### src/rtl/ir_seq_pkg.sv
// ir_seq_pkg: shared state encoding and constants for the 6502 IR fetch sequencer.
package ir_seq_pkg;
  localparam logic [1:0] ST_RST = 2'd0;
  localparam logic [1:0] ST_FET = 2'd1;
  localparam logic [1:0] ST_EXE = 2'd2;
  localparam logic [7:0] BRK_OPC = 8'h00;
  localparam int RST_CYCLES_DEF = 6;
endpackage

### src/rtl/ir_seq_tcnt.sv
// ir_seq_tcnt: T-cycle counter, also reused as the post-reset sequence counter.
module ir_seq_tcnt #(
  parameter int W = 3,
  parameter int RST_CYCLES = 6
) (
  input  logic         clk_i,
  input  logic         rst_i,
  input  logic         en_i,
  input  logic         clr_i,
  input  logic         ld1_i,
  output logic [W-1:0] cnt_o,
  output logic         tc_rst_o,
  output logic         tc_max_o
);
  // wide enough for both the T-count and the last reset-sequence value
  localparam int CW = (W > $clog2(RST_CYCLES)) ? W : $clog2(RST_CYCLES);
  localparam logic [CW-1:0] RST_LAST = CW'(RST_CYCLES - 1);
  localparam logic [CW-1:0] CNT_MAX = CW'((1 << W) - 1);
  logic [CW-1:0] cnt_q, cnt_d;
  always_comb cnt_d = clr_i ? '0 : ld1_i ? CW'(1) : en_i ? cnt_q + CW'(1) : cnt_q;
  always_ff @(posedge clk_i) begin
    if (rst_i) cnt_q <= '0;
    else cnt_q <= cnt_d;
  end
  assign cnt_o = cnt_q[W-1:0];
  assign tc_rst_o = cnt_q == RST_LAST;
  assign tc_max_o = cnt_q == CNT_MAX;
endmodule

### src/rtl/ir_fetch_seq.sv
// ir_fetch_seq: FETCH/SYNC and T-state sequencer for the 6502 IR with opcode latch.
// Define IR_SEQ_INT_EN to enable BRK injection on IRQ_PEND at fetch.
module ir_fetch_seq
  import ir_seq_pkg::*;
#(
  parameter int RST_CYCLES = RST_CYCLES_DEF,
  parameter int TCNT_W = 3
) (
  input  logic              CLK,
  input  logic              RES,
  input  logic              RDY,
  input  logic [7:0]        n_PD,
  input  logic              TRES,
  input  logic              IRQ_PEND,
  output logic              FETCH,
  output logic              SYNC,
  output logic [TCNT_W-1:0] TCNT,
  output logic [7:0]        OPC,
  output logic              OPC_VALID,
  output logic              INJ,
  output logic              IRQ_ACK,
  output logic              HANG
);
  logic [1:0] state_q, state_d;
  logic [7:0] opc_q, opc_d;
  logic inj_q, inj_d, ack_q, ack_d, hang_q, hang_d;
  logic irq, in_rst, cap, exe_go, cnt_clr, cnt_en, tc_rst, tc_max;
  logic [TCNT_W-1:0] cnt;
`ifdef IR_SEQ_INT_EN
  assign irq = IRQ_PEND;
`else
  logic unused_irq;
  assign unused_irq = IRQ_PEND;
  assign irq = 1'b0;
`endif
  always_comb begin
    in_rst = state_q == ST_RST;
    cap = (state_q == ST_FET) && RDY;
    exe_go = (state_q == ST_EXE) && RDY;
    cnt_clr = (in_rst && tc_rst) || (exe_go && (TRES || tc_max));
    cnt_en = in_rst || (exe_go && !TRES);
    state_d = (in_rst && tc_rst) ? ST_FET : cap ? ST_EXE : (exe_go && (TRES || tc_max)) ? ST_FET : state_q;
    opc_d = cap ? (irq ? BRK_OPC : ~n_PD) : opc_q;
    inj_d = cap ? irq : inj_q;
    ack_d = cap && irq;
    // overrunning TCNT_MAX without TRES forces the next fetch and latches HANG
    hang_d = hang_q || (exe_go && !TRES && tc_max);
  end
  always_ff @(posedge CLK) begin
    if (RES) begin
      state_q <= ST_RST;
      opc_q <= 8'h00;
      inj_q <= 1'b0;
      ack_q <= 1'b0;
      hang_q <= 1'b0;
    end else begin
      state_q <= state_d;
      opc_q <= opc_d;
      inj_q <= inj_d;
      ack_q <= ack_d;
      hang_q <= hang_d;
    end
  end
  ir_seq_tcnt #(.W(TCNT_W), .RST_CYCLES(RST_CYCLES)) u_tcnt (
    .clk_i(CLK),
    .rst_i(RES),
    .en_i(cnt_en),
    .clr_i(cnt_clr),
    .ld1_i(cap),
    .cnt_o(cnt),
    .tc_rst_o(tc_rst),
    .tc_max_o(tc_max)
  );
  assign FETCH = state_q == ST_FET;
  assign SYNC = FETCH;
  assign TCNT = in_rst ? '0 : cnt;
  assign OPC = opc_q;
  assign OPC_VALID = state_q == ST_EXE;
  assign INJ = inj_q;
  assign IRQ_ACK = ack_q;
  assign HANG = hang_q;
endmodule
### config.mk
export PLATFORM = asap7
export DESIGN_NAME = ir_fetch_seq
export DESIGN_NICKNAME = d
export VERILOG_FILES = /design/src/rtl/ir_seq_pkg.sv /design/src/rtl/ir_seq_tcnt.sv /design/src/rtl/ir_fetch_seq.sv
export SDC_FILE = /design/constraint.sdc
export NUM_CORES = 1
export LEC_CHECK = 0
export BUFFER_PORTS_ARGS = -buffer_cell BUFx2_ASAP7_75t_R
export CAP_MARGIN = 10
export CORE_UTILIZATION = 45
export CORNER = BC
export CTS_BUF_LIST = BUFx2_ASAP7_75t_R BUFx4_ASAP7_75t_R BUFx8_ASAP7_75t_R
export CTS_CLUSTER_SIZE = 24
export DETAILED_ROUTE_END_ITERATION = 12
export GPL_TIMING_DRIVEN = 0
export PLACE_DENSITY = 0.78
export SYNTH_ARGS = -nofsm -noshare
export SYNTH_HDL_FRONTEND = slang
export SYNTH_SLANG_ARGS = --single-unit
### constraint.sdc
# times in ps, capacitances in fF
create_clock -name CLK -period 170 [get_ports CLK]
set_input_delay 0 -clock CLK [delete_from_list [all_inputs] [get_ports CLK]]
set_output_delay 0 -clock CLK [all_outputs]
set_load 2 [all_outputs]
# Word-level counts from Yosys, hierarchy flattened
# Index checks and enable logic that the tools add are counted.
[totals] ff_bits=14 latch_bits=0 mem_bits_rw=0 rom_bits=0 inputBits=13 output_inout_bits=17 word_cells=36 memories=0
[op_classes] addsub=1 n_mul=0 div=0 magnitude_cmp=0 eq_ne=4 n_shift=0 mux=6 bitwise=1 reduce_logical=18
[op_table] operator="$not A8 Y8" count=1
[op_table] operator="$eq A3 B3 Y1 const B" count=2
[op_table] operator="$logic_and A1 B1 Y1" count=6
[op_table] operator="$logic_or A1 B1 Y1" count=4
[op_table] operator="$mux W2" count=2
[op_table] operator="$reduce_bool A2 Y1" count=2
[op_table] operator="$reduce_or A2 Y1" count=2
[op_table] operator="$add A3 B1 Y3 const B" count=1
[op_table] operator="$mux W1" count=3
[op_table] operator="$mux W3" count=1
[op_table] operator="$reduce_bool A3 Y1" count=1
[op_table] operator="$reduce_or A3 Y1" count=1
[op_table] operator="$eq A2 B1 Y1 const B" count=1
[op_table] operator="$eq A2 B2 Y1 const B" count=1
[op_table] operator="$logic_not A2 Y1" count=1
[op_table] operator="$logic_not A1 Y1" count=1

# Longest topological paths before layout
# Gate-level depths: netlist of run 1.
[depth] word_depth=6 mapped_depth=5 ltp_nobuf=4

# Modules after synthesis
# A second synthesis of run 1 with hierarchy kept.
[unflattened] hier_cells=98 hier_area_um2=11.329
[by_module_without_submodules] mod="ir_fetch_seq" instances=1 cells_each=77 area_per_inst_um2=8.690 seq_area_each_um2=3.208
[by_module_without_submodules] mod="ir_seq_tcnt" instances=1 cells_each=21 area_per_inst_um2=2.639 seq_area_each_um2=0.875

# Worst setup path after synthesis of run 1
# Ideal clock, no wire load.
[synth_timing] path_kind="register to register" start="reg state_q[1]" end="reg opc_q[6] (netlist: OPC[6])" setup_time_ps=15.2 t_arrival_ps=142.4 required_time_ps=154.8 setup_slack_ps=12.4 path_stages_with_launch=6 path_buffers=1 period_less_slack_ps=157.6 path_cell_list="DFFHQNx1 > NAND2x1 > NOR2x2 > BUFx2 > NAND2x1 > OA211x2"
[synth_via] elab_chain_len=2
[synth_lines] element="start: declaration" line="ir_fetch_seq.sv:24" text="logic [1:0] state_q, state_d;"
[synth_lines] element="start signal: assignment" line="ir_fetch_seq.sv:57" text="state_q <= state_d;"
[synth_lines] element="$eq A2 B1 Y1" line="ir_fetch_seq.sv:38" text="cap = (state_q == ST_FET) && RDY;"
[synth_lines] element="$logic_and A1 B1 Y1" line="ir_fetch_seq.sv:38"
[synth_lines] element="end signal: assignment" line="ir_fetch_seq.sv:58" text="opc_q <= opc_d;"
[synth_lines] element="end: declaration" line="ir_fetch_seq.sv:25" text="logic [7:0] opc_q, opc_d;"
# Every way passes these cells.
# A chain may end at the register's enable or synchronous reset.

# Final worst setup path of run 1
[layout_timing] start="reg state_q[1]" end="reg opc_q[7] (netlist: OPC[7])"
# The elaborated chain is that of the path after synthesis.

==> results of run 1 <==
[per-layer routing]
metal | share of wire | GRT usage | wire length (um) | vias up
M7 | 0 | 0 | 0 | -
M6 | 0 | 0 | 0 | 0
M5 | 0.083 | 0.03327 | 17 | 0
M4 | 0.069 | 0.01801 | 14 | 23
M3 | 0.46 | 0.1048 | 94 | 55
M2 | 0.38 | 0.1108 | 77 | 438
M1 | - | - | - | 372
[registers in the layout, indices dropped and copies added (netlist names)]
name          cells
OPC               8
HANG              1
u_tcnt.cnt_o      3
state_q           2
[where the power goes]
part / switching (mW) / internal [mW] / total (mW)
Clock: 0.0429 / 0.0502 / 0.0931
Sequential: 0.00403 / 0.129 / 0.133
Combinational: 0.0186 / 0.0218 / 0.0404
[timing repair]
action,4_1_cts,5_1_grt
resized for setup,0,0
hold buffers,12,0
hold endpoints to repair,10,0
[per-stage QoR]
step	util	hold WS, ps	power, mW
floorplan	-	-5.266	0.1608
global placement	0.6140	10.03	0.1719
detailed placement	0.6140	10.34	0.1722
CTS	0.6715	3.095	0.2662
global route	0.6715	2.980	0.2727
finish	0.6715	2.951	0.2662
[synth_stat cells (all sizes together)]
master / count / area share
AND2: 5 / 0.041
AO221: 1 / 0.014
AND3: 4 / 0.036
OAI21: 1 / 0.011
OR5: 2 / 0.022
INV: 15 / 0.067
NAND2: 12 / 0.099
NOR2: 6 / 0.055
AOI21: 3 / 0.033
DFFHQN: 14 / 0.38
TIELO: 1 / 0.0041
AO21: 2 / 0.016
OA211: 12 / 0.13
OR3: 1 / 0.0082
OA21: 3 / 0.029
BUF: 6 / 0.048
[kinds of logic (layout without fill, tap and decap cells)]
group                  Yosys count  in the layout  synth area share
buffers and inverters           21             63            0.1154
other                            1              2          0.004121
AO/OA/AOI/OAI                   22             22            0.2349
flip-flops                      14             14            0.3846
AND/OR/NAND/NOR                 30             30            0.2610
[critical path: cells and delay by family (launching register included)]
family / cells / cell delay [ps]
flip-flops: 1 / 55
AND/OR/NAND/NOR: 3 / 53
buffers and inverters: 1 / 28
AO/OA/AOI/OAI: 1 / 20
[final timing paths]
kind,startpoint,to,slack [ps],cells past startpoint
worst max-delay path,state_q[1],OPC[7],8,5
worst min-delay path,RDY,u_tcnt.cnt_o[0],3,3
worst max register to register,state_q[1],OPC[7],8,5
worst min register to register,HANG,HANG,49,2
[area by class of cell]
cell class                 count  area [um2]
timing repair buffer          38       2.770
buffer                         6      0.5103
clock buffer                   4      0.3937
tap                           34      0.9914
inverter                      15      0.7144
sequential                    14       4.082
multi-input combinational     52       5.263
tie                            2     0.08748
fill                         129       7.246
==> results.tsv, run 1 <==
stage	metric	value	unit
placed_design	placed cell area	13.54	um2
timing	unrepaired setup endpoints after global routing	no	
clock_tree	CTS clk-pin slew, worst paths	20	ps
global_routing	vias in the first global route	873	
timing	Setup Skew	2.125	ps
worst_setup_path	Max FO, Critical Path	10	
die	starting density of the core	0.4811	
clock_tree	Sink Count	14	
die	Ports	30	
worst_setup_path	Crit path largest cell delay	55	ps
clock_tree	worst skew pair latency	32	ps
global_routing	GR Util All Layers	0.05439	
clock_tree	Num CTS Buffers	3	
detailed_routing	initial DRC count	19	
clock_tree	Setup Buffers After CTS	0	
power_and_ir_drop	PD cells	17970	mW/mm2
timing	min cycle time layout	162.1	ps
placed_design	input/output buffers	26	
yosys	Yosys reg bits	14	
timing	Setup violations, final	0	
worst_setup_path	Most common cell on crit path	NAND2x1	
worst_setup_path	arrival time worst endpoint	187	ps
worst_setup_path	CP Class	flop to flop	
final_layout	ant diodes	0	
die	core area	22.06	um2
worst_setup_path	crit path max-delay cell type	DFFHQNx1	
final_layout	Finished Layout Cells	165	
clock_tree	H-tree Lvls	1	
timing	fmax	6.167	GHz
yosys	post-synthesis area per instance	0.1206	um2
worst_setup_path	Crit. End Element	flop	
yosys	synthesized netlist cell count	88	
power_and_ir_drop	Static Leak	9.632	nW
clock_tree	Root Driver	BUFx2	
worst_setup_path	worst path cell trace	NAND2x1 > NOR2x2 > BUFx2 > NAND2x1 > OA211x2	
timing	Final Hold Viols	0	
die	die area	47.00	um2
detailed_routing	routed len/inst	1.236	um
final_layout	ratio of cells with drive above 1 in the final layout	0.5573	
detailed_routing	vias	888	
global_routing	grt total ovfl	0	
yosys	sequential fraction of the synthesis area	0.3846	
detailed_routing	drt total wl	204	um
placed_design	Placed Cells incl. Taps	149	
placed_design	Routability Congestion	0.4734	
timing	Slew headroom	0.8628	
yosys	Warnings, synthesis	1	
detailed_routing	DRC	0	
worst_setup_path	required time of the critical path	195	ps
clock_tree	deepest clock path buffer count	2	
final_layout	design area	14.81	um2
yosys	Distinct cells, synth	21	
min_path	Hold Crit Class	primary input to flop	
global_routing	first-pass GRT wire length	345	um
timing	Max Slew Vio Count	0	
timing	Tcrit/Tclk final	0.9538	
yosys	Mapped Area	10.61	um2
die	die width	6.856	um
final_layout	# nets final	145	
global_routing	pin count of the biggest net entering global routing	11	
final_layout	most common cell after layout, fill and taps aside	BUFx2	
die	height of the die	6.856	um
detailed_routing	DRT Pass-1 Iters	2	
placed_design	Detailed Place HPWL	155	um
placed_design	setup slack at placement	3.159	ps
detailed_routing	vias per cell	5.382	
worst_setup_path	Worst Setup Start Kind	flop	
timing	Setup TNS	0	ps
detailed_routing	antenna-violating nets left	0	
power_and_ir_drop	VDD IR max	6.960	mV
job	Max-cap violations	0	
final_layout	Layout area overhead	39.56	%
outcome	status	finished, final reports clean	
die	row count	17	
clock_tree	CTS tree	built	
timing	post-route setup slack	7.859	ps
final_layout	most frequent cells in the layout	BUFx2 (46), DFFHQNx1 (14), INVx1 (13)	
timing	Slew @ Worst Pin	43.92	ps
No activity file was read; power rests on OpenSTA's default activity.
==> run 2: changes to the inputs <==
--- a/config.mk
+++ b/config.mk
@@ -5,6 +5,7 @@
 export SDC_FILE = /design/constraint.sdc
 export NUM_CORES = 1
 export LEC_CHECK = 0
+export ABC_AREA = 1
 export BUFFER_PORTS_ARGS = -buffer_cell BUFx2_ASAP7_75t_R
 export CAP_MARGIN = 10
 export CORE_UTILIZATION = 45
@@ -13,7 +14,7 @@
 export CTS_CLUSTER_SIZE = 24
 export DETAILED_ROUTE_END_ITERATION = 12
 export GPL_TIMING_DRIVEN = 0
-export PLACE_DENSITY = 0.78
+export PLACE_DENSITY = 0.77
 export SYNTH_ARGS = -nofsm -noshare
 export SYNTH_HDL_FRONTEND = slang
 export SYNTH_SLANG_ARGS = --single-unit
==> run 2 against run 1 <==
Critical path depth is the same. Synthesized area grew 4.5%. Clock-buffer cell count is the same. Non-clock buffer count grew 12. Sequential share of layout area shrank 2.5 points. Sequential cell count is the same. First-iteration DRC count shrank 79%. Highest routed layer unchanged.
==> results.tsv, run 2 <==
stage	metric	value	unit	change
clock_tree	CTS tree	built		
global_routing	grt total ovfl	0		unchanged
power_and_ir_drop	Static Leak	9.924	nW	+3.0%
yosys	Synth area leaders	DFFHQNx1 (37%), AOI21x1 (14%), NOR2x1 (8.7%)		
detailed_routing	vias per cell	4.939		-8.2%
outcome	status	finished, final reports clean		
timing	Max Slew Vio Count	0		unchanged
power_and_ir_drop	Int Pwr	234.2	uW	+17%
final_layout	Largest register FFs	8		unchanged
worst_setup_path	required time of the critical path	191	ps	-4 ps
detailed_routing	vias	894		+0.68%
final_layout	fillers	133		+3.1%
detailed_routing	antenna-violating nets left	0		unchanged
final_layout	final core occ	0.6825		+0.01103
worst_setup_path	reg2reg path depth	5		unchanged
worst_setup_path	Max FO, Critical Path	7		-3
timing	Slew @ Worst Pin	55.38	ps	+11.46 ps
final_layout	most frequent cells in the layout	BUFx2 (58), DFFHQNx1 (14), INVx1 (14)		
final_layout	Finished Layout Cells	181		+9.7%
clock_tree	Sink Count	14		unchanged
global_routing	pin count of the biggest net entering global routing	11		unchanged
power_and_ir_drop	PD cells	20510	mW/mm2	+14%
power_and_ir_drop	P_sw	100.1	uW	+53%
die	core area	23.88	um2	+8.3%
yosys	Warnings, synthesis	1		unchanged
die	die width	6.965	um	+1.6%
yosys	async set-reset flop share out of synthesis	0		unchanged
worst_setup_path	Worst Setup Start Kind	flop		
final_layout	ant diodes	0		unchanged
die	height of the die	6.965	um	+1.6%
timing	unrepaired setup endpoints after global routing	no		
timing	Setup violations, final	0		unchanged
die	starting density of the core	0.4646		-0.01657
worst_setup_path	Crit. End Element	flop		
timing	post-route setup slack	8.096	ps	+0.2369 ps
yosys	sequential fraction of the synthesis area	0.3679		-0.01668
clock_tree	H-tree Lvls	1		unchanged
worst_setup_path	Crit path largest cell delay	59	ps	+5 ps
power_and_ir_drop	total chip power	334.4	uW	+26%
power_and_ir_drop	clock power share	0.282		-0.068
job	Max-cap violations	0		unchanged
timing	fmax	6.177	GHz	+0.15%
detailed_routing	drt total wl	216	um	+5.9%
global_routing	first-pass GRT wire length	377	um	+9.3%
worst_setup_path	r2r setup slk	8	ps	about the same
worst_setup_path	Critical Path Stages	5		unchanged
die	Ports	30		unchanged
global_routing	GR Util All Layers	0.06005		+0.005666
worst_setup_path	CP delay by family, top	simple AND/OR/NAND/NOR gates		
clock_tree	PostCTS Resize Cnt	0		unchanged
die	die area	48.51	um2	+3.2%
yosys	synthesized netlist cell count	89		+1.1%
timing	Tcrit/Tclk final	0.9524		-0.001393
placed_design	setup slack at placement	10.84	ps	+7.685 ps
power_and_ir_drop	VDD IR max	8.734	mV	+26%
clock_tree	Setup Buffers After CTS	0		unchanged
yosys	Mapped Area	11.10	um2	+4.5%
worst_setup_path	worst path cell trace	NAND2x2 > NOR2x1 > AOI21x1 > NAND2x1 > OAI21x1		
timing	Setup Skew	2.180	ps	+0.05458 ps
worst_setup_path	crit path max-delay cell type	DFFHQNx1		
power_and_ir_drop	Sw Share	0.2995		+0.05310
clock_tree	CTS clk-pin slew, worst paths	20	ps	about the same
timing	Slew headroom	0.8270		-0.03580
final_layout	# nets final	159		+9.7%
clock_tree	worst skew pair latency	32	ps	about the same
clock_tree	Num CTS Buffers	3		unchanged
yosys	post-synth top area share	0.3679		-0.01668
final_layout	Multi-input gate area	5.701	um2	+8.3%
placed_design	Detailed Place HPWL	150.4	um	-3.0%
min_path	hold_sp	RES		
final_layout	ratio of cells with drive above 1 in the final layout	0.5034		-0.05380
final_layout	Layout area overhead	46.92	%	
detailed_routing	routed len/inst	1.193	um	-3.5%
power_and_ir_drop	combinational share of power	0.268		+0.116
worst_setup_path	Bufs and invs on worst path	0		-1
yosys	Yosys reg bits	14		unchanged
final_layout	design area	16.30	um2	+10%
worst_setup_path	arrival time worst endpoint	183	ps	-4 ps
timing	Setup TNS	0	ps	unchanged
timing	Final Hold Viols	0		unchanged
clock_tree	deepest clock path buffer count	2		unchanged
min_path	Hold Crit Class	primary input to flop		
yosys	post-synthesis area per instance	0.1247	um2	+3.4%
final_layout	most common cell after layout, fill and taps aside	BUFx2		
yosys	Synth area leader	DFFHQNx1		
min_path	Cells on Worst Hold Path	5		+2
worst_setup_path	reg2reg start	state_q[0]		
worst_setup_path	reg-to-reg endpoint	state_q[1]		
min_path	hold endpoint	state_q[1]		
detailed_routing	initial DRC count	4		-15
timing	Min Hold Slack	1.933	ps	-1.019 ps
placed_design	Routability Congestion	0.4664		-1.5%
detailed_routing	DRT Pass-1 Iters	2		unchanged
power_and_ir_drop	power share of the sequential group	0.450		-0.048
placed_design	input/output buffers	26		unchanged
timing	min cycle time layout	161.9	ps	-0.2369 ps
global_routing	vias in the first global route	926		+6.1%
die	row count	18		+1
final_layout	Register Area	4.082	um2	unchanged
placed_design	placed cell area	14.08	um2	+4.0%
yosys	Post-synth top cells	DFFHQNx1 (14), INVx1 (14), AOI21x1 (13)		
clock_tree	Root Driver	BUFx2		
yosys	Synth Flop Type	DFFHQNx1		
placed_design	Placed Cells incl. Taps	152		+2.0%
yosys	Distinct cells, synth	21		unchanged
worst_setup_path	CP Class	flop to flop		
detailed_routing	DRC	0		unchanged
run 2: changes by cell type in the layout (fill, tap and decap cells not counted), moves of 3 or more:
cell / before / now
AO21x1: 2 / 9
NOR2x1: 5 / 11
NAND2x1: 12 / 3
NAND3x1: 0 / 3
AOI21x1: 3 / 13
BUFx2: 46 / 58
OA211x2: 12 / 0
run 2: how the worst max path moves through the flow:
stage / startpoint / to
CTS: state_q[0] / state_q[1]
global route: state_q[0] / state_q[1]
finish: state_q[0] / state_q[1]
global placement: state_q[0] / u_tcnt.cnt_o[0]
detailed placement: state_q[0] / u_tcnt.cnt_o[0]
floorplan: state_q[0] / u_tcnt.cnt_o[0]
run 2: worst register-to-register path: cells and delay by family, from the launching register on:
family / cells / stage delay [ps]
DFF: 1 / 59
AOI/OAI and AO/OA: 2 / 30
and+or+nand+nor: 3 / 62
run 2: metal layers:
metal | global-route usage | routed length (um) | vias up
M3 | 0.1281 | 106 | 39
M5 | 0.04174 | 20 | 0
M1 | - | - | 383
M6 | 0 | 0 | 0
M7 | 0 | 0 | -
M2 | 0.1125 | 77 | 450
M4 | 0.01105 | 12 | 22
run 2: power by group through the flow:
| stage | clock, mW | sequential, mW | combinational, mW |
|---|---|---|---|
| after detailed placement | 0 | 0.155 | 0.0785 |
| final | 0.0943 | 0.150 | 0.0897 |
| after floorplan | 0 | 0.154 | 0.0629 |
| after global placement | 0 | 0.155 | 0.0780 |
| after CTS | 0.0950 | 0.150 | 0.0894 |
| after global routing | 0.101 | 0.151 | 0.0935 |
run 2: logic make-up after synthesis:
logic type | after synthesis | share of synthesized area
simple gates | 23 | 0.2168
xor+xnor | 3 | 0.04336
other cells | 1 | 0.003942
compound gates | 26 | 0.2536
flops | 14 | 0.3679
buf+inv | 22 | 0.1143
run 2: cell type report:
| cell class | count | share of cell area |
|---|---|---|
| Buffer | 5 | 0.02683 |
| Multi-Input combinational cell | 52 | 0.3497 |
| Timing Repair Buffer | 51 | 0.2281 |
| Sequential cell | 14 | 0.2504 |
| Tap cell | 36 | 0.06440 |
| Tie cell | 2 | 0.005367 |
| Clock buffer | 4 | 0.02415 |
| Inverter | 17 | 0.05098 |
run 2: what timing repair did:
item                       in CTS  in global routing
hold buffers                   25                  0
hold endpoints to repair       13                  0
setup endpoints to repair       0                  0
==> run 3: changes to the inputs <==
--- a/config.mk
+++ b/config.mk
@@ -15,6 +15,7 @@
 export DETAILED_ROUTE_END_ITERATION = 12
 export GPL_TIMING_DRIVEN = 0
 export PLACE_DENSITY = 0.77
+export REMOVE_ABC_BUFFERS = 1
 export SYNTH_ARGS = -nofsm -noshare
 export SYNTH_HDL_FRONTEND = slang
 export SYNTH_SLANG_ARGS = --single-unit
==> run 3 against run 2 <==
Clock skew is 0.70 ps lower. Wire length shrank 5.6%. Largest cell class unchanged. Largest power group unchanged. Final area down 3.0%.
==> results.tsv, run 3 (synthesized netlist as in run 2, its figures left out) <==
stage	metric	value	unit	change
outcome	status	finished, final reports clean		
timing	Tcrit/Tclk final	0.9399		-0.01250
placed_design	Routability Congestion	0.5275		+13%
global_routing	vias in the first global route	845		-8.7%
power_and_ir_drop	clock power share	0.202		-0.080
global_routing	first-pass GRT wire length	355	um	-5.8%
final_layout	# nets final	155		-2.5%
timing	fmax	6.259	GHz	+1.3%
detailed_routing	antenna-violating nets left	0		unchanged
timing	Setup violations, final	0		unchanged
final_layout	Layout area overhead	42.45	%	
worst_setup_path	CP Class	flop to flop		
detailed_routing	initial DRC count	6		+2
detailed_routing	routed len/inst	1.159	um	-2.9%
worst_setup_path	Critical Path Stages	6		+1
final_layout	design area	15.80	um2	-3.0%
min_path	Cells on Worst Hold Path	5		unchanged
final_layout	final core occ	0.6618		-0.02076
final_layout	ant diodes	0		unchanged
die	Ports	30		unchanged
power_and_ir_drop	combinational share of power	0.297		+0.029
detailed_routing	vias per cell	4.955		+0.31%
timing	Slew headroom	0.8630		+0.03600
worst_setup_path	crit path max-delay cell type	DFFHQNx2		
detailed_routing	wire length on M3	97	um	-8.5%
power_and_ir_drop	Sw Share	0.3071		+0.007588
die	row count	18		unchanged
clock_tree	CTS tree	built		
detailed_routing	vias	872		-2.5%
worst_setup_path	Crit path largest cell delay	57	ps	-3 ps
final_layout	Finished Layout Cells	176		-2.8%
global_routing	pin count of the biggest net entering global routing	12		+1
detailed_routing	drt total wl	204	um	-5.6%
global_routing	grt total ovfl	0		unchanged
power_and_ir_drop	P_sw	92.26	uW	-7.9%
worst_setup_path	required time of the critical path	199	ps	+8 ps
final_layout	most common cell after layout, fill and taps aside	BUFx2		
timing	Slew @ Worst Pin	43.85	ps	-11.52 ps
power_and_ir_drop	total chip power	300.4	uW	-10%
worst_setup_path	worst path cell trace	INVx4 > NOR2x2 > NAND2x2 > INVx3 > NAND2x1 > OAI21x1		
power_and_ir_drop	VDD IR max	6.578	mV	-25%
clock_tree	Root Driver	BUFx2		
clock_tree	worst skew pair latency	30	ps	-2 ps
placed_design	placed cell area	13.65	um2	-3.1%
timing	Final Hold Viols	0		unchanged
worst_setup_path	Bufs and invs on worst path	2		+2
die	core area	23.88	um2	unchanged
placed_design	Detailed Place HPWL	141.9	um	-5.7%
power_and_ir_drop	Static Leak	9.168	nW	-7.6%
detailed_routing	DRC	0		unchanged
final_layout	ratio of cells with drive above 1 in the final layout	0.5000		-0.003448
placed_design	input/output buffers	26		unchanged
job	Max-cap violations	0		unchanged
global_routing	GR Util All Layers	0.05613		-0.003922
die	die area	48.51	um2	unchanged
worst_setup_path	Worst Setup Start Kind	flop		
timing	min cycle time layout	159.8	ps	-2.125 ps
worst_setup_path	Crit. End Element	flop		
min_path	Hold Crit Class	primary input to flop		
detailed_routing	DR top layer	M5		
timing	unrepaired setup endpoints after global routing	no		
power_and_ir_drop	power share of the sequential group	0.501		+0.051
detailed_routing	DRT Pass-1 Iters	2		unchanged
clock_tree	CTS clk-pin slew, worst paths	17	ps	-3 ps
final_layout	Largest register FFs	8		unchanged
detailed_routing	M2 wire length	77	um	unchanged
die	starting density of the core	0.4646		unchanged
die	height of the die	6.965	um	unchanged
clock_tree	Setup Buffers After CTS	0		unchanged
placed_design	Placed Cells incl. Taps	147		-3.3%
clock_tree	Sink Count	14		unchanged
worst_setup_path	arrival time worst endpoint	188	ps	+5 ps
final_layout	most frequent cells in the layout	BUFx2 (55), INVx1 (14), AOI21x1 (13)		
clock_tree	deepest clock path buffer count	2		unchanged
worst_setup_path	CP delay by family, top	flip-flops		
timing	Setup Skew	1.482	ps	-0.6976 ps
timing	Setup TNS	0	ps	unchanged
power_and_ir_drop	Int Pwr	208.2	uW	-11%
timing	Max Slew Vio Count	0		unchanged
clock_tree	Num CTS Buffers	3		unchanged
clock_tree	H-tree Lvls	1		unchanged
detailed_routing	M4 WL	22	um	+83%
worst_setup_path	reg2reg path depth	6		+1
die	die width	6.965	um	unchanged
worst_setup_path	Max FO, Critical Path	11		+4
power_and_ir_drop	PD cells	19010	mW/mm2	-7.3%
run 3: cell count changes in the layout (fill, tap and decap cells not counted), sizes merged:
cell,change
BUF,-5
run 3: layer usage:
layer  track usage  vias up
M6               0        0
M1               -      374
M3          0.1074       44
M7               0        -
M4         0.03231       10
M2          0.1126      444
M5         0.02435        0
run 3: what timing repair did:
| action | 4_1_cts | 5_1_grt |
|---|---|---|
| setup endpoints to repair | 0 | 2 |
| hold buffers | 26 | 0 |
| endpoints found under the hold margin | 10 | 0 |
| gates resized for setup | 0 | 3 |
run 3: through the flow:
step / setup slack (ps) / hold WS (ps)
after detailed placement: -2.927 / 8.187
after global placement: -1.820 / 8.054
after CTS: 3.291 / 4.470
after global routing: 6.185 / 5.165
final: 10.22 / 5.224
after floorplan: 3.967 / -4.735
run 3: area by class of cell:
cell class | count | area [um2]
Fill cell | 128 | 8.077
Multi-Input combinational cell | 52 | 5.701
Sequential cell | 14 | 4.112
Timing Repair Buffer | 52 | 3.791
Tap cell | 36 | 1.050
Inverter | 17 | 0.8456
Clock buffer | 3 | 0.2187
Tie cell | 2 | 0.08748
run 3: path summary, 6_finish.rpt:
check / end / slack (ps) / startpoint
max: state_q[1] / 10 / state_q[1]
min: u_tcnt.cnt_o[2] / 5 / TRES
max reg2reg: state_q[1] / 10 / state_q[1]
min reg2reg: OPC[3] / 46 / OPC[3]
run 3: worst min-delay path, cell delays in order:
cell     delay, ps
BUFx2           12
OAI21x1         13
NOR2x1           7
NOR2x1           7
NOR2x1           8
run 3: power groups by stage:
stage / combinational [mW] / sequential [mW] / clock (mW)
4_1_cts: 0.0891 / 0.150 / 0.0617
5_1_grt: 0.0936 / 0.151 / 0.0660
6_report: 0.0892 / 0.151 / 0.0606
3_3_place_gp: 0.0753 / 0.155 / 0
3_5_place_dp: 0.0760 / 0.155 / 0
2_1_floorplan: 0.0591 / 0.154 / 0
